### src/rtl/pin_stream_rx.sv
`default_nettype none
// ============================================================================
//  Module      : pin_stream_rx
//  Description : Receiver for the pin-beacon identification stream. Decodes
//                idle-high, LSB-first 8N1 characters and groups them into
//                records separated by the beacon's inter-word idle gap.
//  Revision    : 1.0 - initial release
// ============================================================================
module pin_stream_rx #(
   parameter int BAUD_DIV  = 867,
   parameter int IDLE_BITS = 10
) (
   input  logic       clk,
   input  logic       rst,
   input  logic       rxd,
   output logic [7:0] data_out,
   output logic       data_valid,
   output logic       frame_err,
   output logic       rec_end,
   output logic [7:0] rec_len,
   output logic       busy
);

   // Bit-timing reload values: full bit, half bit (to centre samples), and
   // full bit minus one for the gap timer, because the stop-sample cycle
   // already counts as the first clock of the idle gap.
   localparam logic [11:0] c_B_M1    = 12'(BAUD_DIV);
   localparam logic [11:0] c_B_M2    = 12'(BAUD_DIV - 1);
   localparam logic [11:0] c_H_M1    = 12'(((BAUD_DIV + 1) / 2) - 1);
   localparam logic [7:0]  c_IDLE_M1 = 8'(IDLE_BITS - 1);

   typedef enum logic [1:0] {
      S_IDLE  = 2'd0,
      S_START = 2'd1,
      S_DATA  = 2'd2,
      S_STOP  = 2'd3
   } state_t;

   state_t      r_state, w_state_nxt;
   logic        r_sync0, r_sync1;
   logic        w_rxd_s;
   logic [11:0] r_cnt, w_cnt_nxt;
   logic [2:0]  r_bit, w_bit_nxt;
   logic [7:0]  r_shift, w_shift_nxt;
   logic        r_armed, w_armed_nxt;
   logic        w_fire;
   logic        w_good_stop, w_bad_stop;

   logic [11:0] r_gtim;
   logic [7:0]  r_gap;
   logic        r_open;
   logic        r_rec_end;
   logic [7:0]  r_rec_len;
   logic [7:0]  r_data;
   logic        r_dv, r_fe;

   assign w_rxd_s = r_sync1;
   assign w_fire  = (r_cnt == 12'd0);

   // Two-flop synchronizer on the asynchronous line; presets to idle-high.
   always_ff @(posedge clk) begin
      if (rst) begin
         r_sync0 <= 1'b1;
         r_sync1 <= 1'b1;
      end else begin
         r_sync0 <= rxd;
         r_sync1 <= r_sync0;
      end
   end

   // Receiver state and bit-timing registers.
   always_ff @(posedge clk) begin
      if (rst) begin
         r_state <= S_IDLE;
         r_cnt   <= 12'd0;
         r_bit   <= 3'd0;
         r_shift <= 8'd0;
         r_armed <= 1'b1;
      end else begin
         r_state <= w_state_nxt;
         r_cnt   <= w_cnt_nxt;
         r_bit   <= w_bit_nxt;
         r_shift <= w_shift_nxt;
         r_armed <= w_armed_nxt;
      end
   end

   // Next-state logic: start detect, mid-bit sampling, stop-bit verdict.
   always_comb begin
      w_state_nxt = r_state;
      w_cnt_nxt   = w_fire ? 12'd0 : (r_cnt - 12'd1);
      w_bit_nxt   = r_bit;
      w_shift_nxt = r_shift;
      w_armed_nxt = r_armed;
      w_good_stop = 1'b0;
      w_bad_stop  = 1'b0;
      case (r_state)
         S_IDLE: begin
            if (w_rxd_s) begin
               w_armed_nxt = 1'b1;
            end else if (r_armed) begin
               w_cnt_nxt   = c_H_M1;
               w_state_nxt = S_START;
            end
         end
         S_START: begin
            if (w_fire) begin
               if (!w_rxd_s) begin
                  w_cnt_nxt   = c_B_M1;
                  w_bit_nxt   = 3'd0;
                  w_state_nxt = S_DATA;
               end else begin
                  // Start bit did not survive to mid-bit: treat as a glitch.
                  w_state_nxt = S_IDLE;
               end
            end
         end
         S_DATA: begin
            if (w_fire) begin
               w_shift_nxt = {w_rxd_s, r_shift[7:1]};
               w_cnt_nxt   = c_B_M1;
               if (r_bit == 3'd7) begin
                  w_state_nxt = S_STOP;
               end else begin
                  w_bit_nxt = r_bit + 3'd1;
               end
            end
         end
         S_STOP: begin
            if (w_fire) begin
               w_state_nxt = S_IDLE;
               if (w_rxd_s) begin
                  w_good_stop = 1'b1;
               end else begin
                  // Low stop bit may be a break; wait for the line to go
                  // high before accepting another start edge.
                  w_bad_stop  = 1'b1;
                  w_armed_nxt = 1'b0;
               end
            end
         end
         default: w_state_nxt = S_IDLE;
      endcase
   end

   // Byte output and one-cycle character pulses.
   always_ff @(posedge clk) begin
      if (rst) begin
         r_data <= 8'd0;
         r_dv   <= 1'b0;
         r_fe   <= 1'b0;
      end else begin
         r_dv <= w_good_stop;
         r_fe <= w_bad_stop;
         if (w_good_stop) begin
            r_data <= r_shift;
         end
      end
   end

   // Record gap timer: counts idle bit periods while a record is open.
   always_ff @(posedge clk) begin
      if (rst) begin
         r_gtim    <= 12'd0;
         r_gap     <= 8'd0;
         r_open    <= 1'b0;
         r_rec_end <= 1'b0;
      end else begin
         r_rec_end <= 1'b0;
         if (w_good_stop) begin
            r_gtim <= c_B_M2;
            r_gap  <= 8'd0;
            r_open <= 1'b1;
         end else if (!w_rxd_s) begin
            r_gtim <= c_B_M1;
            r_gap  <= 8'd0;
         end else if ((r_state == S_IDLE) && r_open) begin
            if (r_gtim == 12'd0) begin
               r_gtim <= c_B_M1;
               if (r_gap == c_IDLE_M1) begin
                  r_rec_end <= 1'b1;
                  r_open    <= 1'b0;
                  r_gap     <= 8'd0;
               end else begin
                  r_gap <= r_gap + 8'd1;
               end
            end else begin
               r_gtim <= r_gtim - 12'd1;
            end
         end
      end
   end

   // Record length: saturating byte count, cleared the cycle after rec_end.
   always_ff @(posedge clk) begin
      if (rst) begin
         r_rec_len <= 8'd0;
      end else if (r_rec_end) begin
         r_rec_len <= 8'd0;
      end else if (w_good_stop && (r_rec_len != 8'hFF)) begin
         r_rec_len <= r_rec_len + 8'd1;
      end
   end

   assign data_out   = r_data;
   assign data_valid = r_dv;
   assign frame_err  = r_fe;
   assign rec_end    = r_rec_end;
   assign rec_len    = r_rec_len;
   assign busy       = (r_state != S_IDLE);

endmodule
`default_nettype wire

### config.mk
export PLATFORM = asap7
export DESIGN_NAME = pin_stream_rx
export DESIGN_NICKNAME = d
export VERILOG_FILES = /design/src/rtl/pin_stream_rx.sv
export SDC_FILE = /design/constraint.sdc
export NUM_CORES = 1
export LEC_CHECK = 0
export BUFFER_PORTS_ARGS = -buffer_cell BUFx2_ASAP7_75t_R
export CORE_MARGIN = 3
export CORE_UTILIZATION = 45
export CORNER = WC
export DETAILED_ROUTE_END_ITERATION = 12
export PLACE_DENSITY = 0.71
export REMOVE_ABC_BUFFERS = 1
export SLEW_MARGIN = 20
export SYNTH_ARGS = -nofsm -noshare
export SYNTH_HDL_FRONTEND = slang
export SYNTH_SLANG_ARGS = --single-unit
### constraint.sdc
# times in ps, capacitances in fF
create_clock -name clk -period 520 [get_ports clk]
set_input_delay 0 -clock clk [delete_from_list [all_inputs] [get_ports clk]]
set_output_delay 0 -clock clk [all_outputs]
set_load 5 [all_outputs]
# --- Word-level counts from Yosys, hierarchy flattened ---
# Index checks and enable logic that the tools add are counted.
totals:
  reg_bits: 68
  inputBits: 3
  wordCells: 107
  output_inout_bits: 20
classes:
  n_addsub: 5
  n_bitwise: 5
  muxes: 39
  n_eq_ne: 18
  n_reduce_logical: 23
ops:
  columns: ["operator", "count"]
  rows:
  - ["12-bit two-way mux", 7]
  - ["12-bit case mux with 3 select lines", 1]
  - ["10-bit two-way mux", 3]
  - ["12-bit logical NOT", 2]
  - ["12-bit by 1-bit subtractor with 12-bit output (second input constant)", 2]
  - ["2-bit != test (second input constant)", 10]
  - ["8-bit by 1-bit adder with 8-bit output (second input constant)", 2]
  - ["2-bit two-way mux", 7]
  - ["2-bit nonzero test", 7]
  - ["1-bit two-way mux", 13]
  - ["3-bit two-way mux", 4]
  - ["8-bit by 4-bit equality test with 1-bit output (second input constant)", 1]
  - ["8-bit two-way mux", 1]
  - ["8-bit != test (second input constant)", 1]
  - ["2-bit case mux with 4 select lines", 1]
  - ["4-bit AND reduction", 2]
  - ["3-bit case mux with 2 select lines", 1]
  - ["6-bit AND reduction", 1]
  - ["3-bit OR reduction", 2]
  - ["1-bit inverter", 5]
  - ["5-bit AND reduction", 1]
  - ["5-bit OR reduction", 1]
  - ["2-bit equality test (second input constant)", 2]
  - ["2-bit AND reduction", 2]
  - ["other kinds (9)", 11]

# --- Logic depth before layout (Yosys ltp) ---
# Gate-level depths: netlist of the first run.
logic_depth:
  word_depth: 6
  ltp_mapped: 7
  mapped_depth_nobuf: 5

# --- Least setup slack after synthesis of the first run ---
# OpenSTA, ideal clock, no wires.
synth_path:
  path_kind: "register -> register"
  from: "register r_cnt[7]"
  to: "register r_rec_len[0], in the netlist rec_len[0]"
  path_slack_ps: 96.9
  setup_time_ps: 28.1
  t_arrival_ps: 395.0
  required_time_ps: 491.9
  synth_period_minus_slack_ps: 423.1
  stages_incl_launch_ff: 7
  path_buffers: 1
  cell_sequence: "DFFHQNx1 -> AND5x2 -> NAND3x1 -> OR5x2 -> BUFx3 -> XNOR2x2 -> AND2x2"
synth_via:
  elab_chain_len: 4
synth_rtl:
  columns: ["item", "line", "source"]
  rows:
  - ["from (decl)", "42", "logic [11:0] r_cnt, w_cnt_nxt;"]
  - ["from (signal assigned)", "81", "r_cnt <= w_cnt_nxt;"]
  - ["12-bit logical NOT", "58", "assign w_fire = (r_cnt == 12'd0);"]
  - ["1-bit two-way mux", "130", "if (w_fire) begin"]
  - ["1-bit two-way mux", "97", "case (r_state)"]
  - ["1-bit logical AND", "200", "end else if (w_good_stop && (r_rec_len != 8'hFF)) begin"]
  - ["to (signal assigned)", "201", "r_rec_len <= r_rec_len + 8'd1;"]
  - ["to (decl)", "53", "logic [7:0] r_rec_len;"]
# Every way passes these cells.
# A chain may end at the register's enable or synchronous reset.

# --- Worst setup path after layout of the first run ---
layout_path:
  from: "register r_cnt[10]"
  to: "register r_gap[7]"
layout_via:
  elab_chain_len: 4
layout_rtl:
  columns: ["item", "line", "source"]
  rows:
  - ["12-bit logical NOT", "58", null]
  - ["1-bit two-way mux", "130", null]
  - ["1-bit two-way mux", "97", null]
  - ["3-bit OR reduction (no source line)", null, null]
  - ["to (signal assigned)", "185", "r_gap <= r_gap + 8'd1;"]
  - ["to (decl)", "50", "logic [7:0] r_gap;"]
# Every way passes these cells.

==> tab_implementation.tex, run 1 <==
\begin{tabular}{lr}
\hline
Metric & Value \\
\hline
\multicolumn{2}{l}{\textbf{Placed design}} \\
Input/output buffers & 22 \\
Weighted congestion reported at the end of routability-driven placement & 0.508 \\
Final HPWL DP & 577 um \\
Placed cell count & 432 \\
\multicolumn{2}{l}{\textbf{Clock tree}} \\
Hold bufs inserted after CTS & 6 \\
Post-CTS clock slew at the launch and capture registers of the worst setup and hold paths & 59 ps \\
CTS sink cnt & 68 \\
Clock Latency Late Sink & 97 ps \\
Number of buffers added by the clock tree synthesis step & 9 \\
Maximum root-to-sink buffer count & 2 \\
Deepest level of the CTS H-tree & 3 \\
Number of buffers inserted by post-CTS setup repair & 0 \\
Clock tree from TritonCTS & built \\
PostCTS Resize Cnt & 0 \\
Clock tree root driver cell & BUFx2\_ASAP7\_75t\_R \\
\multicolumn{2}{l}{\textbf{Power}} \\
Switching Fraction & 31.2\% \\
Net Switching & 0.112 mW \\
Internal power & 0.246 mW \\
Largest vdd supply drop & 2.73 mV \\
Power density of the placed cells & 6920 mW/mm2 \\
Fraction of power consumed by the clock network & 26.9\% \\
Fraction of power consumed by combinational cells & 30.7\% \\
Total leakage power & 661 nW \\
Flop pwr share & 42.5\% \\
\multicolumn{2}{l}{\textbf{STA}} \\
Number of pins with negative max-slew slack in the final report & 0 \\
Sum of negative setup slack & 0 ps \\
Fmax & 2130 MHz \\
Final Skew & 9.54 ps \\
Shortest clock period the worst path allows after layout & 469 ps \\
Part of the cycle the worst path needs & 90.3\% \\
Tightest Pin Transition & 184 ps \\
Number of failing hold endpoints at the final stage & 0 \\
Worst slew margin & 42.5\% \\
RSZ-0062 raised after global routing & no \\
Number of failing setup endpoints in the final timing report & 0 \\
\multicolumn{2}{l}{\textbf{Drt}} \\
Total detailed-routing wirelength & 799 um \\
Via density per instance & 6.91 \\
Post-detailed-route DRC marker count & 0 \\
Routed wirelength normalized by instance count & 1.76 um \\
Routed Antenna Nets & 0 \\
Iter 0 DRT Violations & 52 \\
Total via count in the routed design & 3,136 \\
DR pass1 iterations & 2 \\
\multicolumn{2}{l}{\textbf{Final layout}} \\
Ratio of cells with drive above 1 in the final layout & 33.2\% \\
Non-Filler Instances & 454 \\
Area growth syn-to-layout & 9.54\% \\
Net count, final & 378 \\
Diode insertion count for antenna repair & 0 \\
\multicolumn{2}{l}{\textbf{Floorplanning}} \\
Number of ports placed on the die boundary & 23 \\
Die extent in y & 16.3 um \\
Die Footprint & 264 um2 \\
Chip Width & 16.3 um \\
\# rows & 37 \\
Starting utilization of the core area & 46.4\% \\
Core region area & 102 um2 \\
\multicolumn{2}{l}{\textbf{GRT}} \\
Overall global routing resource usage & 3.64\% \\
Maximum number of pins on one net before global-route repair & 17 \\
Global-route wire length before repair & 1290 um \\
Number of global-route vias before repair & 2,817 \\
Gr ovfl total & 0 \\
\multicolumn{2}{l}{\textbf{Setup path}} \\
Register-to-register setup slack & 51 ps \\
Setup crit start kind & flip-flop \\
Kind of critical path & reg2reg \\
Highest net fanout along the worst path & 10 \\
Data arrival time of the critical path & 544 ps \\
Required time of the worst setup path & 595 ps \\
Type of destination of the critical path & flip-flop \\
\multicolumn{2}{l}{\textbf{Synth}} \\
Count of state elements after synthesis & 68 \\
Most area-hungry cell type in the Yosys netlist & DFFHQNx1\_ASAP7\_75t\_R \\
Top area cells in the synthesized netlist & DFFHQNx1\_ASAP7\_75t\_R, AND3x1\_ASAP7\_75t\_R, OA21x2\_ASAP7\_75t\_R, INVx1\_ASAP7\_75t\_R, NAND2x1\_ASAP7\_75t\_R \\
Post-synthesis instance total & 357 \\
Total of warnings raised by yosys & 1 \\
Average cell area after synthesis & 0.133 um2 \\
Combined area of all synthesized cells & 47.4 um2 \\
Library cells used by synthesis & 34 \\
Proportion of synthesized chip area in sequential cells & 41.9\% \\
Fraction of post-synthesis cell area in the top cell type by area & 41.9\% \\
\multicolumn{2}{l}{\textbf{Flow run}} \\
Count of maximum capacitance violations & 0 \\
\multicolumn{2}{l}{\textbf{Worst hold path}} \\
Kind of path behind the tightest hold check & in2reg \\
\multicolumn{2}{l}{\textbf{Outcome}} \\
Status & finished, final reports clean \\
\hline
\end{tabular}
## logic make-up after synthesis
| kind of cell | synth area share (%) |
|---|---|
| xor+xnor | 5.76 |
| simple gates | 26.3 |
| flops | 41.9 |
| compound gates | 17.8 |
| buf+inv | 8.22 |
## per-layer routing
layer | GRT usage, % | wire length, um
M2 | 8.33 | 333
M4 | 1.51 | 70
M5 | 0.900 | 11
M3 | 6.91 | 383
M7 | 0 | 0
M6 | 0 | 0
## sequential cells by signal (all words and copies together), names as in the netlist, 2 cells and up
register / cells
rec_len: 8
r_shift: 8
r_gap: 8
r_gtim: 12
r_state: 2
data_out: 8
r_bit: 3
r_cnt: 12
## layout make-up
type | instances | area (um2)
Timing Repair Buffer | 34 | 2.48
Clock inverter | 5 | 0.452
Tap cell | 74 | 2.16
Fill cell | 536 | 50.1
Clock buffer | 11 | 1.53
Sequential cell | 68 | 19.8
Inverter | 41 | 1.79
Multi-Input combinational cell | 221 | 23.6
## cells in the mapped netlist, drive strengths merged
| cell | number |
|---|---|
| AND2 | 11 |
| AND3 | 30 |
| AND4 | 16 |
| AND5 | 2 |
| AO21 | 14 |
| AO22 | 1 |
| AO32 | 1 |
| AOI21 | 5 |
| AOI211 | 1 |
| AOI221 | 2 |
| BUF | 27 |
| DFFHQN | 68 |
| INV | 41 |
| NAND2 | 19 |
| NAND3 | 2 |
| NOR2 | 13 |
| NOR3 | 2 |
| OA21 | 18 |
| OA211 | 14 |
| OAI21 | 10 |
| OAI22 | 8 |
| OR2 | 7 |
| OR3 | 17 |
| OR4 | 7 |
| OR5 | 4 |
| XNOR2 | 10 |
| XOR2 | 7 |
## cell usage in the layout, fill, tap and decap left out, types with 3 or more instances in the layout
cell type and count:
XNOR2x2_ASAP7_75t_R 10, AND2x2_ASAP7_75t_R 11, OR2x2_ASAP7_75t_R 7, NOR2x1_ASAP7_75t_R 13, AND3x1_ASAP7_75t_R 29, NAND2x1_ASAP7_75t_R 19
OA211x2_ASAP7_75t_R 14, OA21x2_ASAP7_75t_R 18, INVx5_ASAP7_75t_R 3, OR4x1_ASAP7_75t_R 4, XOR2x2_ASAP7_75t_R 7, AND4x1_ASAP7_75t_R 14
OAI22x1_ASAP7_75t_R 8, OR3x1_ASAP7_75t_R 17, INVx1_ASAP7_75t_R 41, DFFHQNx1_ASAP7_75t_R 68, OR4x2_ASAP7_75t_R 3, AOI21x1_ASAP7_75t_R 5
OAI21x1_ASAP7_75t_R 10, AO21x1_ASAP7_75t_R 14, BUFx2_ASAP7_75t_R 43
## worst max-delay path: stages, from the launching register on
cell and delay (ps):
DFFHQNx1_ASAP7_75t_R 115, AND5x2_ASAP7_75t_R 69, AND3x1_ASAP7_75t_R 63, BUFx2_ASAP7_75t_R 61
AO21x1_ASAP7_75t_R 52, OR4x1_ASAP7_75t_R 66, NAND2x1_ASAP7_75t_R 18
## stage by stage
stage | hold WS, ps | utilization (%) | total power, mW | area (um2) | setup WS (ps)
3_5_place_dp | 41.5 | 48.5 | 0.266 | 49.5 | 67.6
4_1_cts | 6.15 | 50.9 | 0.359 | 51.9 | 55.4
6_report | 6.67 | 50.9 | 0.359 | 51.9 | 50.6
3_3_place_gp | 41.4 | 48.5 | 0.266 | 49.5 | 70.0
2_1_floorplan | -8.68 | - | 0.252 | 45.3 | 83.6
5_1_grt | 0.982 | 50.9 | 0.370 | 51.9 | 37.6
## path summary, 6_finish.rpt
kind,from,end,depth (start not counted)
max,r_cnt[10]$_SDFF_PP0_,r_gap[7]$_SDFFE_PP0P_,6
min reg2reg,r_sync0$_SDFF_PP1_,r_sync1$_SDFF_PP1_,1
min,rxd,r_sync0$_SDFF_PP1_,5
max reg2reg,r_cnt[10]$_SDFF_PP0_,r_gap[7]$_SDFFE_PP0P_,6
## power groups by stage
stage          registers (mW)  clock network [mW]  logic, mW
6_report                0.152              0.0964      0.110
5_1_grt                 0.153               0.101      0.116
4_1_cts                 0.152              0.0973      0.110
3_5_place_dp            0.158                   0      0.108
3_3_place_gp            0.157                   0      0.108
2_1_floorplan           0.157                   0     0.0947
Power figures use the tool's default switching activity.
==> inputs of run 2 (changes only) <==
--- a/config.mk
+++ b/config.mk
@@ -6,13 +6,12 @@
 export NUM_CORES = 1
 export LEC_CHECK = 0
 export BUFFER_PORTS_ARGS = -buffer_cell BUFx2_ASAP7_75t_R
-export CORE_MARGIN = 3
 export CORE_UTILIZATION = 45
 export CORNER = WC
 export DETAILED_ROUTE_END_ITERATION = 12
 export PLACE_DENSITY = 0.71
 export REMOVE_ABC_BUFFERS = 1
-export SLEW_MARGIN = 20
+export SLEW_MARGIN = 10
 export SYNTH_ARGS = -nofsm -noshare
 export SYNTH_HDL_FRONTEND = slang
 export SYNTH_SLANG_ARGS = --single-unit
==> run 2 against run 1 <==
Critical path depth down 1; non-clock buffer count up 2; utilization down 0.057 points; die area down 43%; clock skew up 0.63 ps; global-route usage up 2.7 points.
==> tab_implementation.tex, run 2 (synthesized netlist as in run 1, its figures left out) <==
\begin{tabular}{lr}
\hline
Metric & Value \\
\hline
\multicolumn{2}{l}{\textbf{Floorplanning}} \\
Number of ports placed on the die boundary & 23 (unchanged) \\
Chip Width & 12.3 um (was 16.3 um) \\
Starting utilization of the core area & 46.4\% (unchanged) \\
Die Footprint & 150 um2 (was 264 um2) \\
Core region area & 102 um2 (unchanged) \\
Die extent in y & 12.3 um (was 16.3 um) \\
\# rows & 37 (unchanged) \\
\multicolumn{2}{l}{\textbf{Drt}} \\
Total detailed-routing wirelength & 741 um (was 799 um) \\
M3 wirelength from detailed routing & 356 um (was 383 um) \\
Wire length on M2 & 311 um (was 333 um) \\
Routed length on M4 & 53 um (was 70 um) \\
Iter 0 DRT Violations & 74 (was 52) \\
Via density per instance & 6.66 (was 6.91) \\
Post-detailed-route DRC marker count & 0 (unchanged) \\
Routed wirelength normalized by instance count & 1.63 um (was 1.76 um) \\
Total via count in the routed design & 3,039 (was 3,136) \\
Routed Antenna Nets & 0 (unchanged) \\
DR pass1 iterations & 4 (was 2) \\
\multicolumn{2}{l}{\textbf{Setup path}} \\
Setup crit start kind & flip-flop (unchanged) \\
Startpoint of the most critical setup path & r\_state[0]\$\_SDFFE\_PP0P\_ (was r\_cnt[10]\$\_SDFF\_PP0\_) \\
Reg-to-reg critical path endpoint & r\_gtim[10]\$\_SDFFE\_PP0P\_ (was r\_gap[7]\$\_SDFFE\_PP0P\_) \\
Kind of critical path & reg2reg (unchanged) \\
RR Startpoint & r\_state[0]\$\_SDFFE\_PP0P\_ (was r\_cnt[10]\$\_SDFF\_PP0\_) \\
Type of destination of the critical path & flip-flop (unchanged) \\
Required time of the worst setup path & 598 ps (was 595 ps) \\
Cell mode on critical path & AND3x1\_ASAP7\_75t\_R \\
Cell with the biggest individual delay on the critical path & DFFHQNx1\_ASAP7\_75t\_R (unchanged) \\
Data arrival time of the critical path & 541 ps (was 544 ps) \\
Register-to-register setup slack & 56 ps (was 51 ps) \\
Cell depth of the worst flop-to-flop path & 5 (was 6) \\
Slowest Stage Delay on Critical Path & 135 ps (was 115 ps) \\
Highest net fanout along the worst path & 10 (unchanged) \\
Destination of the critical timing path & r\_gtim[10]\$\_SDFFE\_PP0P\_ (was r\_gap[7]\$\_SDFFE\_PP0P\_) \\
Cells traversed along the worst timing path & AND2x2, AND3x1, AND4x1, AND3x1, OA21x2 (was AND5x2, AND3x1, BUFx2, AO21x1, OR4x1, NAND2x1) \\
\multicolumn{2}{l}{\textbf{Final layout}} \\
Footprint of the flip-flops and latches & 19.8 um2 (unchanged) \\
Filler Cell Count & 520 (was 536) \\
Area used by multi-input combinational logic & 23.6 um2 (unchanged) \\
Core utilization of the finished layout & 50.8\% (was 50.9\%) \\
Area growth syn-to-layout & 9.42\% (was 9.54\%) \\
Registers with the most flip-flops & r\_cnt: 12 flops, r\_gtim: 12 flops (unchanged) \\
Design Area, Final & 51.8 um2 (was 51.9 um2) \\
Net count, final & 380 (was 378) \\
Ratio of cells with drive above 1 in the final layout & 33.5\% (was 33.2\%) \\
Diode insertion count for antenna repair & 0 (unchanged) \\
Leading cell types in the layout, fill and taps excluded & DFFHQNx1\_ASAP7\_75t\_R, BUFx2\_ASAP7\_75t\_R, INVx1\_ASAP7\_75t\_R, AND3x1\_ASAP7\_75t\_R, NAND2x1\_ASAP7\_75t\_R (unchanged) \\
Leading cell type in the layout, fill and taps excluded & DFFHQNx1\_ASAP7\_75t\_R (unchanged) \\
\multicolumn{2}{l}{\textbf{STA}} \\
Number of pins with negative max-slew slack in the final report & 0 (unchanged) \\
Final Skew & 10.2 ps (was 9.54 ps) \\
Tightest Pin Transition & 182 ps (was 184 ps) \\
Number of failing setup endpoints in the final timing report & 0 (unchanged) \\
Shortest clock period the worst path allows after layout & 464 ps (was 469 ps) \\
Number of failing hold endpoints at the final stage & 0 (unchanged) \\
Hold Worst Slack & 3.89 ps (was 6.67 ps) \\
Worst slew margin & 43.1\% (was 42.5\%) \\
Part of the cycle the worst path needs & 89.2\% (was 90.3\%) \\
Fmax & 2160 MHz (was 2130 MHz) \\
Sum of negative setup slack & 0 ps (unchanged) \\
RSZ-0062 raised after global routing & no (unchanged) \\
\multicolumn{2}{l}{\textbf{Clock tree}} \\
Maximum root-to-sink buffer count & 2 (unchanged) \\
CTS sink cnt & 68 (unchanged) \\
Hold bufs inserted after CTS & 7 (was 6) \\
Number of buffers added by the clock tree synthesis step & 9 (unchanged) \\
Number of buffers inserted by post-CTS setup repair & 0 (unchanged) \\
PostCTS Resize Cnt & 0 (unchanged) \\
Post-CTS clock slew at the launch and capture registers of the worst setup and hold paths & 60 ps (was 59 ps) \\
Clock tree from TritonCTS & built (unchanged) \\
Clock Latency Late Sink & 101 ps (was 97 ps) \\
Deepest level of the CTS H-tree & 3 (unchanged) \\
Clock tree root driver cell & BUFx2\_ASAP7\_75t\_R (unchanged) \\
\multicolumn{2}{l}{\textbf{Worst hold path}} \\
Cells on Worst Hold Path & 5 (unchanged) \\
Kind of path behind the tightest hold check & in2reg (unchanged) \\
\multicolumn{2}{l}{\textbf{Power}} \\
Total leakage power & 649 nW (was 661 nW) \\
Total design power & 0.334 mW (was 0.359 mW) \\
Power density of the placed cells & 6450 mW/mm2 (was 6920 mW/mm2) \\
Largest vdd supply drop & 2.57 mV (was 2.73 mV) \\
\multicolumn{2}{l}{\textbf{GRT}} \\
Overall global routing resource usage & 6.31\% (was 3.64\%) \\
Number of global-route vias before repair & 2,866 (was 2,817) \\
Global-route wire length before repair & 1250 um (was 1290 um) \\
Gr ovfl total & 0 (unchanged) \\
Maximum number of pins on one net before global-route repair & 18 (was 17) \\
\multicolumn{2}{l}{\textbf{Placed design}} \\
Final HPWL DP & 529 um (was 577 um) \\
Placed Area & 49.5 um2 (unchanged) \\
Weighted congestion reported at the end of routability-driven placement & 0.509 (was 0.508) \\
Input/output buffers & 22 (unchanged) \\
\multicolumn{2}{l}{\textbf{Flow run}} \\
Count of maximum capacitance violations & 0 (unchanged) \\
\multicolumn{2}{l}{\textbf{Outcome}} \\
Status & finished, final reports clean (unchanged) \\
\hline
\end{tabular}
==> run 2: changes by cell type in the layout (fill, tap and decap cells not counted), sizes merged <==
| cell | change |
|---|---|
| CKINVDC | +2 |
==> run 2: final cells by class <==
| type | instances | share of cell area (%) |
|---|---|---|
| clock buffers | 9 | 1.27 |
| clock inverters | 7 | 2.17 |
| inverters | 41 | 3.46 |
| multi-input cells | 221 | 45.6 |
| flip-flops and latches | 68 | 38.3 |
| well taps | 74 | 4.16 |
| repair buffers | 36 | 5.06 |
==> run 2: worst min-delay path by stage <==
stage	from	end	slack (ps)
final	rst	r_state[0]$_SDFFE_PP0P_	4
after global routing	rst	r_state[0]$_SDFFE_PP0P_	2
after CTS	rxd	r_sync0$_SDFF_PP1_	3
after detailed placement	rxd	r_sync0$_SDFF_PP1_	41
after global placement	rxd	r_sync0$_SDFF_PP1_	41
after floorplan	rst	r_cnt[6]$_SDFF_PP0_	-9
==> run 2: critical path, delay by kind of cell (launching register included) <==
family,cells,cell delay (ps)
flops,1,135
simple gates,4,274
compound gates,1,31
==> run 2: routing by layer <==
metal / global-route usage, % / up-vias / share of wire [%]
M7: 0 / - / 0
M6: 0 / 0 / 0
M5: 2.18 / 0 / 2.6
M4: 2.03 / 23 / 7.2
M3: 12.0 / 123 / 48
M2: 14.7 / 1628 / 42
M1: - / 1265 / -
==> run 2: stage by stage <==
| step | std cells | setup WS (ps) |
|---|---|---|
| 2_1_floorplan | 330 | 83.6 |
| 3_3_place_gp | 432 | 68.6 |
| 3_5_place_dp | 432 | 65.3 |
| 4_1_cts | 455 | 56.2 |
| 5_1_grt | 456 | 38.3 |
| 6_report | 456 | 56.3 |
==> run 2: power by group <==
part           switching (mW)  leakage [nW]  internal [mW]
clock                  0.0507          20.4         0.0211
combinational          0.0509           452         0.0584
sequential             0.0128           177          0.140
total                   0.114           649          0.219
==> inputs of run 3 (changes only) <==
--- a/config.mk
+++ b/config.mk
@@ -5,6 +5,7 @@
 export SDC_FILE = /design/constraint.sdc
 export NUM_CORES = 1
 export LEC_CHECK = 0
+export ABC_AREA = 1
 export BUFFER_PORTS_ARGS = -buffer_cell BUFx2_ASAP7_75t_R
 export CORE_UTILIZATION = 45
 export CORNER = WC
==> run 3 against run 2 <==
Power rose by 8.0%; utilization rose by 0.14 points; first-iteration DRC count fell by 32%; critical path depth up 3; register-to-register slack lost 7 ps; non-clock buffer count down 3; via count rose by 4.8%; count of clock-buffer cells in the layout is 5 higher; clock skew shrank 3.4 ps; largest power group unchanged.
==> tab_implementation.tex, run 3 <==
\begin{tabular}{lr}
\hline
Metric & Value \\
\hline
\multicolumn{2}{l}{\textbf{Synth}} \\
Adder and majority gate portion of the synthesized area & 0\% (unchanged) \\
Fraction of post-synthesis cell area in the top cell type by area & 37.2\% (was 41.9\%) \\
Post-synthesis xor/xnor area fraction & 6.62\% (was 5.76\%) \\
FFs w/ async S/R, synth & 0\% (unchanged) \\
Count of state elements after synthesis & 68 (unchanged) \\
Main combinational cell family by area after synthesis & simple AND/OR/NAND/NOR gates (unchanged) \\
Post-synthesis instance total & 402 (was 357) \\
Post-synth top cells & DFFHQNx1\_ASAP7\_75t\_R, INVx1\_ASAP7\_75t\_R, NOR2x1\_ASAP7\_75t\_R (was DFFHQNx1\_ASAP7\_75t\_R, INVx1\_ASAP7\_75t\_R, AND3x1\_ASAP7\_75t\_R) \\
Most instantiated library cell after synthesis & DFFHQNx1\_ASAP7\_75t\_R (unchanged) \\
Library cells used by synthesis & 31 (was 34) \\
Average cell area after synthesis & 0.133 um2 (about the same) \\
Top area cells in the synthesized netlist & DFFHQNx1\_ASAP7\_75t\_R, AOI21x1\_ASAP7\_75t\_R, NOR2x1\_ASAP7\_75t\_R, NAND2x1\_ASAP7\_75t\_R, NAND3x1\_ASAP7\_75t\_R (was DFFHQNx1\_ASAP7\_75t\_R, AND3x1\_ASAP7\_75t\_R, OA21x2\_ASAP7\_75t\_R, INVx1\_ASAP7\_75t\_R, NAND2x1\_ASAP7\_75t\_R) \\
Synthesized-area fraction occupied by ao, oa, aoi and oai cells & 21.3\% (was 17.8\%) \\
Prevailing post-synth register cell & DFFHQNx1\_ASAP7\_75t\_R (unchanged) \\
Most area-hungry cell type in the Yosys netlist & DFFHQNx1\_ASAP7\_75t\_R (unchanged) \\
Fraction of the mapped netlist area in simple logic gates & 28.0\% (was 26.3\%) \\
Combined area of all synthesized cells & 53.3 um2 (was 47.4 um2) \\
Total of warnings raised by yosys & 1 (unchanged) \\
Proportion of synthesized chip area in sequential cells & 37.2\% (was 41.9\%) \\
\multicolumn{2}{l}{\textbf{Power}} \\
Total leakage power & 747 nW (was 649 nW) \\
Total design power & 0.361 mW (was 0.334 mW) \\
Power density of the placed cells & 6040 mW/mm2 (was 6450 mW/mm2) \\
Largest vdd supply drop & 3.96 mV (was 2.57 mV) \\
\multicolumn{2}{l}{\textbf{Floorplanning}} \\
Die extent in y & 12.9 um (was 12.3 um) \\
\# rows & 40 (was 37) \\
Core region area & 117 um2 (was 102 um2) \\
Die Footprint & 166 um2 (was 150 um2) \\
Number of ports placed on the die boundary & 23 (unchanged) \\
Chip Width & 12.9 um (was 12.3 um) \\
Starting utilization of the core area & 45.5\% (was 46.4\%) \\
\multicolumn{2}{l}{\textbf{Clock tree}} \\
Clock Latency Late Sink & 92 ps (was 101 ps) \\
Deepest level of the CTS H-tree & 3 (unchanged) \\
Number of buffers added by the clock tree synthesis step & 9 (unchanged) \\
Clock tree root driver cell & BUFx4\_ASAP7\_75t\_R (was BUFx2\_ASAP7\_75t\_R) \\
Number of buffers inserted by post-CTS setup repair & 0 (unchanged) \\
Maximum root-to-sink buffer count & 2 (unchanged) \\
Clock tree from TritonCTS & built (unchanged) \\
CTS sink cnt & 68 (unchanged) \\
Hold bufs inserted after CTS & 5 (was 7) \\
PostCTS Resize Cnt & 0 (unchanged) \\
Post-CTS clock slew at the launch and capture registers of the worst setup and hold paths & 34 ps (was 60 ps) \\
\multicolumn{2}{l}{\textbf{Setup path}} \\
Kind of critical path & reg2reg (unchanged) \\
Highest net fanout along the worst path & 8 (was 10) \\
RR Startpoint & r\_cnt[4]\$\_SDFF\_PP0\_ (was r\_state[0]\$\_SDFFE\_PP0P\_) \\
Cell depth of the worst flop-to-flop path & 8 (was 5) \\
Reg-to-reg critical path endpoint & r\_gap[7]\$\_SDFFE\_PP0P\_ (was r\_gtim[10]\$\_SDFFE\_PP0P\_) \\
Required time of the worst setup path & 589 ps (was 598 ps) \\
Register-to-register setup slack & 49 ps (was 56 ps) \\
Type of destination of the critical path & flip-flop (unchanged) \\
Setup crit start kind & flip-flop (unchanged) \\
Data arrival time of the critical path & 540 ps (was 541 ps) \\
\multicolumn{2}{l}{\textbf{Drt}} \\
Total detailed-routing wirelength & 780 um (was 741 um) \\
Iter 0 DRT Violations & 50 (was 74) \\
Via density per instance & 6.15 (was 6.66) \\
Total via count in the routed design & 3,186 (was 3,039) \\
Routed Antenna Nets & 0 (unchanged) \\
DR pass1 iterations & 3 (was 4) \\
Post-detailed-route DRC marker count & 0 (unchanged) \\
Routed wirelength normalized by instance count & 1.51 um (was 1.63 um) \\
\multicolumn{2}{l}{\textbf{Final layout}} \\
Leading cell types in the layout, fill and taps excluded & DFFHQNx1\_ASAP7\_75t\_R, INVx1\_ASAP7\_75t\_R, NOR2x1\_ASAP7\_75t\_R, NAND2x1\_ASAP7\_75t\_R, AOI21x1\_ASAP7\_75t\_R (was DFFHQNx1\_ASAP7\_75t\_R, BUFx2\_ASAP7\_75t\_R, INVx1\_ASAP7\_75t\_R, AND3x1\_ASAP7\_75t\_R, NAND2x1\_ASAP7\_75t\_R) \\
Diode insertion count for antenna repair & 0 (unchanged) \\
Registers with the most flip-flops & r\_cnt: 12 flops, r\_gtim: 12 flops (unchanged) \\
Ratio of cells with drive above 1 in the final layout & 28.8\% (was 33.5\%) \\
Core utilization of the finished layout & 51.0\% (was 50.8\%) \\
Area growth syn-to-layout & 12.1\% (was 9.42\%) \\
Leading cell type in the layout, fill and taps excluded & DFFHQNx1\_ASAP7\_75t\_R (unchanged) \\
Net count, final & 436 (was 380) \\
\multicolumn{2}{l}{\textbf{Outcome}} \\
Status & finished, final reports clean (unchanged) \\
\multicolumn{2}{l}{\textbf{GRT}} \\
Maximum number of pins on one net before global-route repair & 17 (was 18) \\
Global-route wire length before repair & 1340 um (was 1250 um) \\
Overall global routing resource usage & 6.16\% (was 6.31\%) \\
Gr ovfl total & 0 (unchanged) \\
Number of global-route vias before repair & 3,101 (was 2,866) \\
\multicolumn{2}{l}{\textbf{Placed design}} \\
Final HPWL DP & 582 um (was 529 um) \\
Weighted congestion reported at the end of routability-driven placement & 0.532 (was 0.509) \\
Place WS & 50.8 ps (was 65.3 ps) \\
Input/output buffers & 22 (unchanged) \\
\multicolumn{2}{l}{\textbf{Worst hold path}} \\
Worst Hold End & r\_shift[7]\$\_SDFFE\_PP0P\_ (was r\_state[0]\$\_SDFFE\_PP0P\_) \\
Kind of path behind the tightest hold check & in2reg (unchanged) \\
Source of the worst hold timing path & rst (unchanged) \\
Cells on Worst Hold Path & 4 (was 5) \\
\multicolumn{2}{l}{\textbf{STA}} \\
Number of failing hold endpoints at the final stage & 0 (unchanged) \\
Number of failing setup endpoints in the final timing report & 0 (unchanged) \\
RSZ-0062 raised after global routing & no (unchanged) \\
Fmax & 2120 MHz (was 2160 MHz) \\
Part of the cycle the worst path needs & 90.5\% (was 89.2\%) \\
Post-layout worst setup margin & 49.2 ps (was 56.3 ps) \\
Sum of negative setup slack & 0 ps (unchanged) \\
Number of pins with negative max-slew slack in the final report & 0 (unchanged) \\
Shortest clock period the worst path allows after layout & 471 ps (was 464 ps) \\
Worst slew margin & 44.9\% (was 43.1\%) \\
Tightest Pin Transition & 176 ps (was 182 ps) \\
Hold Worst Slack & 17.1 ps (was 3.89 ps) \\
Final Skew & 6.79 ps (was 10.2 ps) \\
\multicolumn{2}{l}{\textbf{Flow run}} \\
Count of maximum capacitance violations & 0 (unchanged) \\
\hline
\end{tabular}
==> run 3: cell type report <==
cell class	instances	area [um2]
fill	566	57.5
clock inverter	2	0.146
multi-input combinational	260	29.8
timing repair buffer	33	2.41
clock buffer	14	2.55
tap	80	2.33
sequential	68	19.8
inverter	61	2.71
==> run 3: worst max-delay path, cell delays in order, from the launching register on <==
cell and delay [ps]:
DFFHQNx1_ASAP7_75t_R 110, NAND2x2_ASAP7_75t_R 37, NOR2x1_ASAP7_75t_R 38, NAND3x2_ASAP7_75t_R 55, NOR2x2_ASAP7_75t_R 37, NOR2x2_ASAP7_75t_R 43
NAND2x2_ASAP7_75t_R 42, BUFx2_ASAP7_75t_R 61, AOI21x1_ASAP7_75t_R 23
==> run 3: power by group <==
part	total, mW	internal (mW)	switching, mW
Combinational	0.0907	0.0378	0.0524
Clock	0.125	0.0798	0.0451
Sequential	0.145	0.136	0.00903
==> run 3: per-stage QoR <==
step	area [um2]	instances
after floorplan	52.3	389
after global placement	56.7	497
after detailed placement	56.7	497
after CTS	59.7	518
after global routing	59.7	518
final	59.7	518
==> run 3: how the worst max path moves through the flow <==
stage | start | end | slack, ps | cells past startpoint
3_3_place_gp | r_cnt[4]$_SDFF_PP0_ | r_gap[7]$_SDFFE_PP0P_ | 56 | 8
4_1_cts | r_cnt[4]$_SDFF_PP0_ | r_gap[6]$_SDFFE_PP0P_ | 48 | 8
2_1_floorplan | r_cnt[4]$_SDFF_PP0_ | r_gap[2]$_SDFFE_PP0P_ | 51 | 8
6_report | r_cnt[4]$_SDFF_PP0_ | r_gap[7]$_SDFFE_PP0P_ | 49 | 8
3_5_place_dp | r_cnt[4]$_SDFF_PP0_ | r_gap[6]$_SDFFE_PP0P_ | 51 | 8
5_1_grt | r_cnt[4]$_SDFF_PP0_ | r_gap[1]$_SDFFE_PP0P_ | 27 | 8
==> run 3: routing by layer <==
metal / vias up / track usage (%) / routed length [um]
M7: - / 0 / 0
M6: 0 / 0 / 0
M5: 0 / 1.95 / 16
M4: 21 / 2.15 / 43
M3: 101 / 12.2 / 385
M2: 1709 / 13.8 / 334
M1: 1355 / - / -
==> run 3: cell families after synthesis <==
group	count (synthesis)
AOI/OAI and AO/OA	98
buffers and inverters	74
and+or+nand+nor	140
xor gates and xnor gates	22
DFF	68
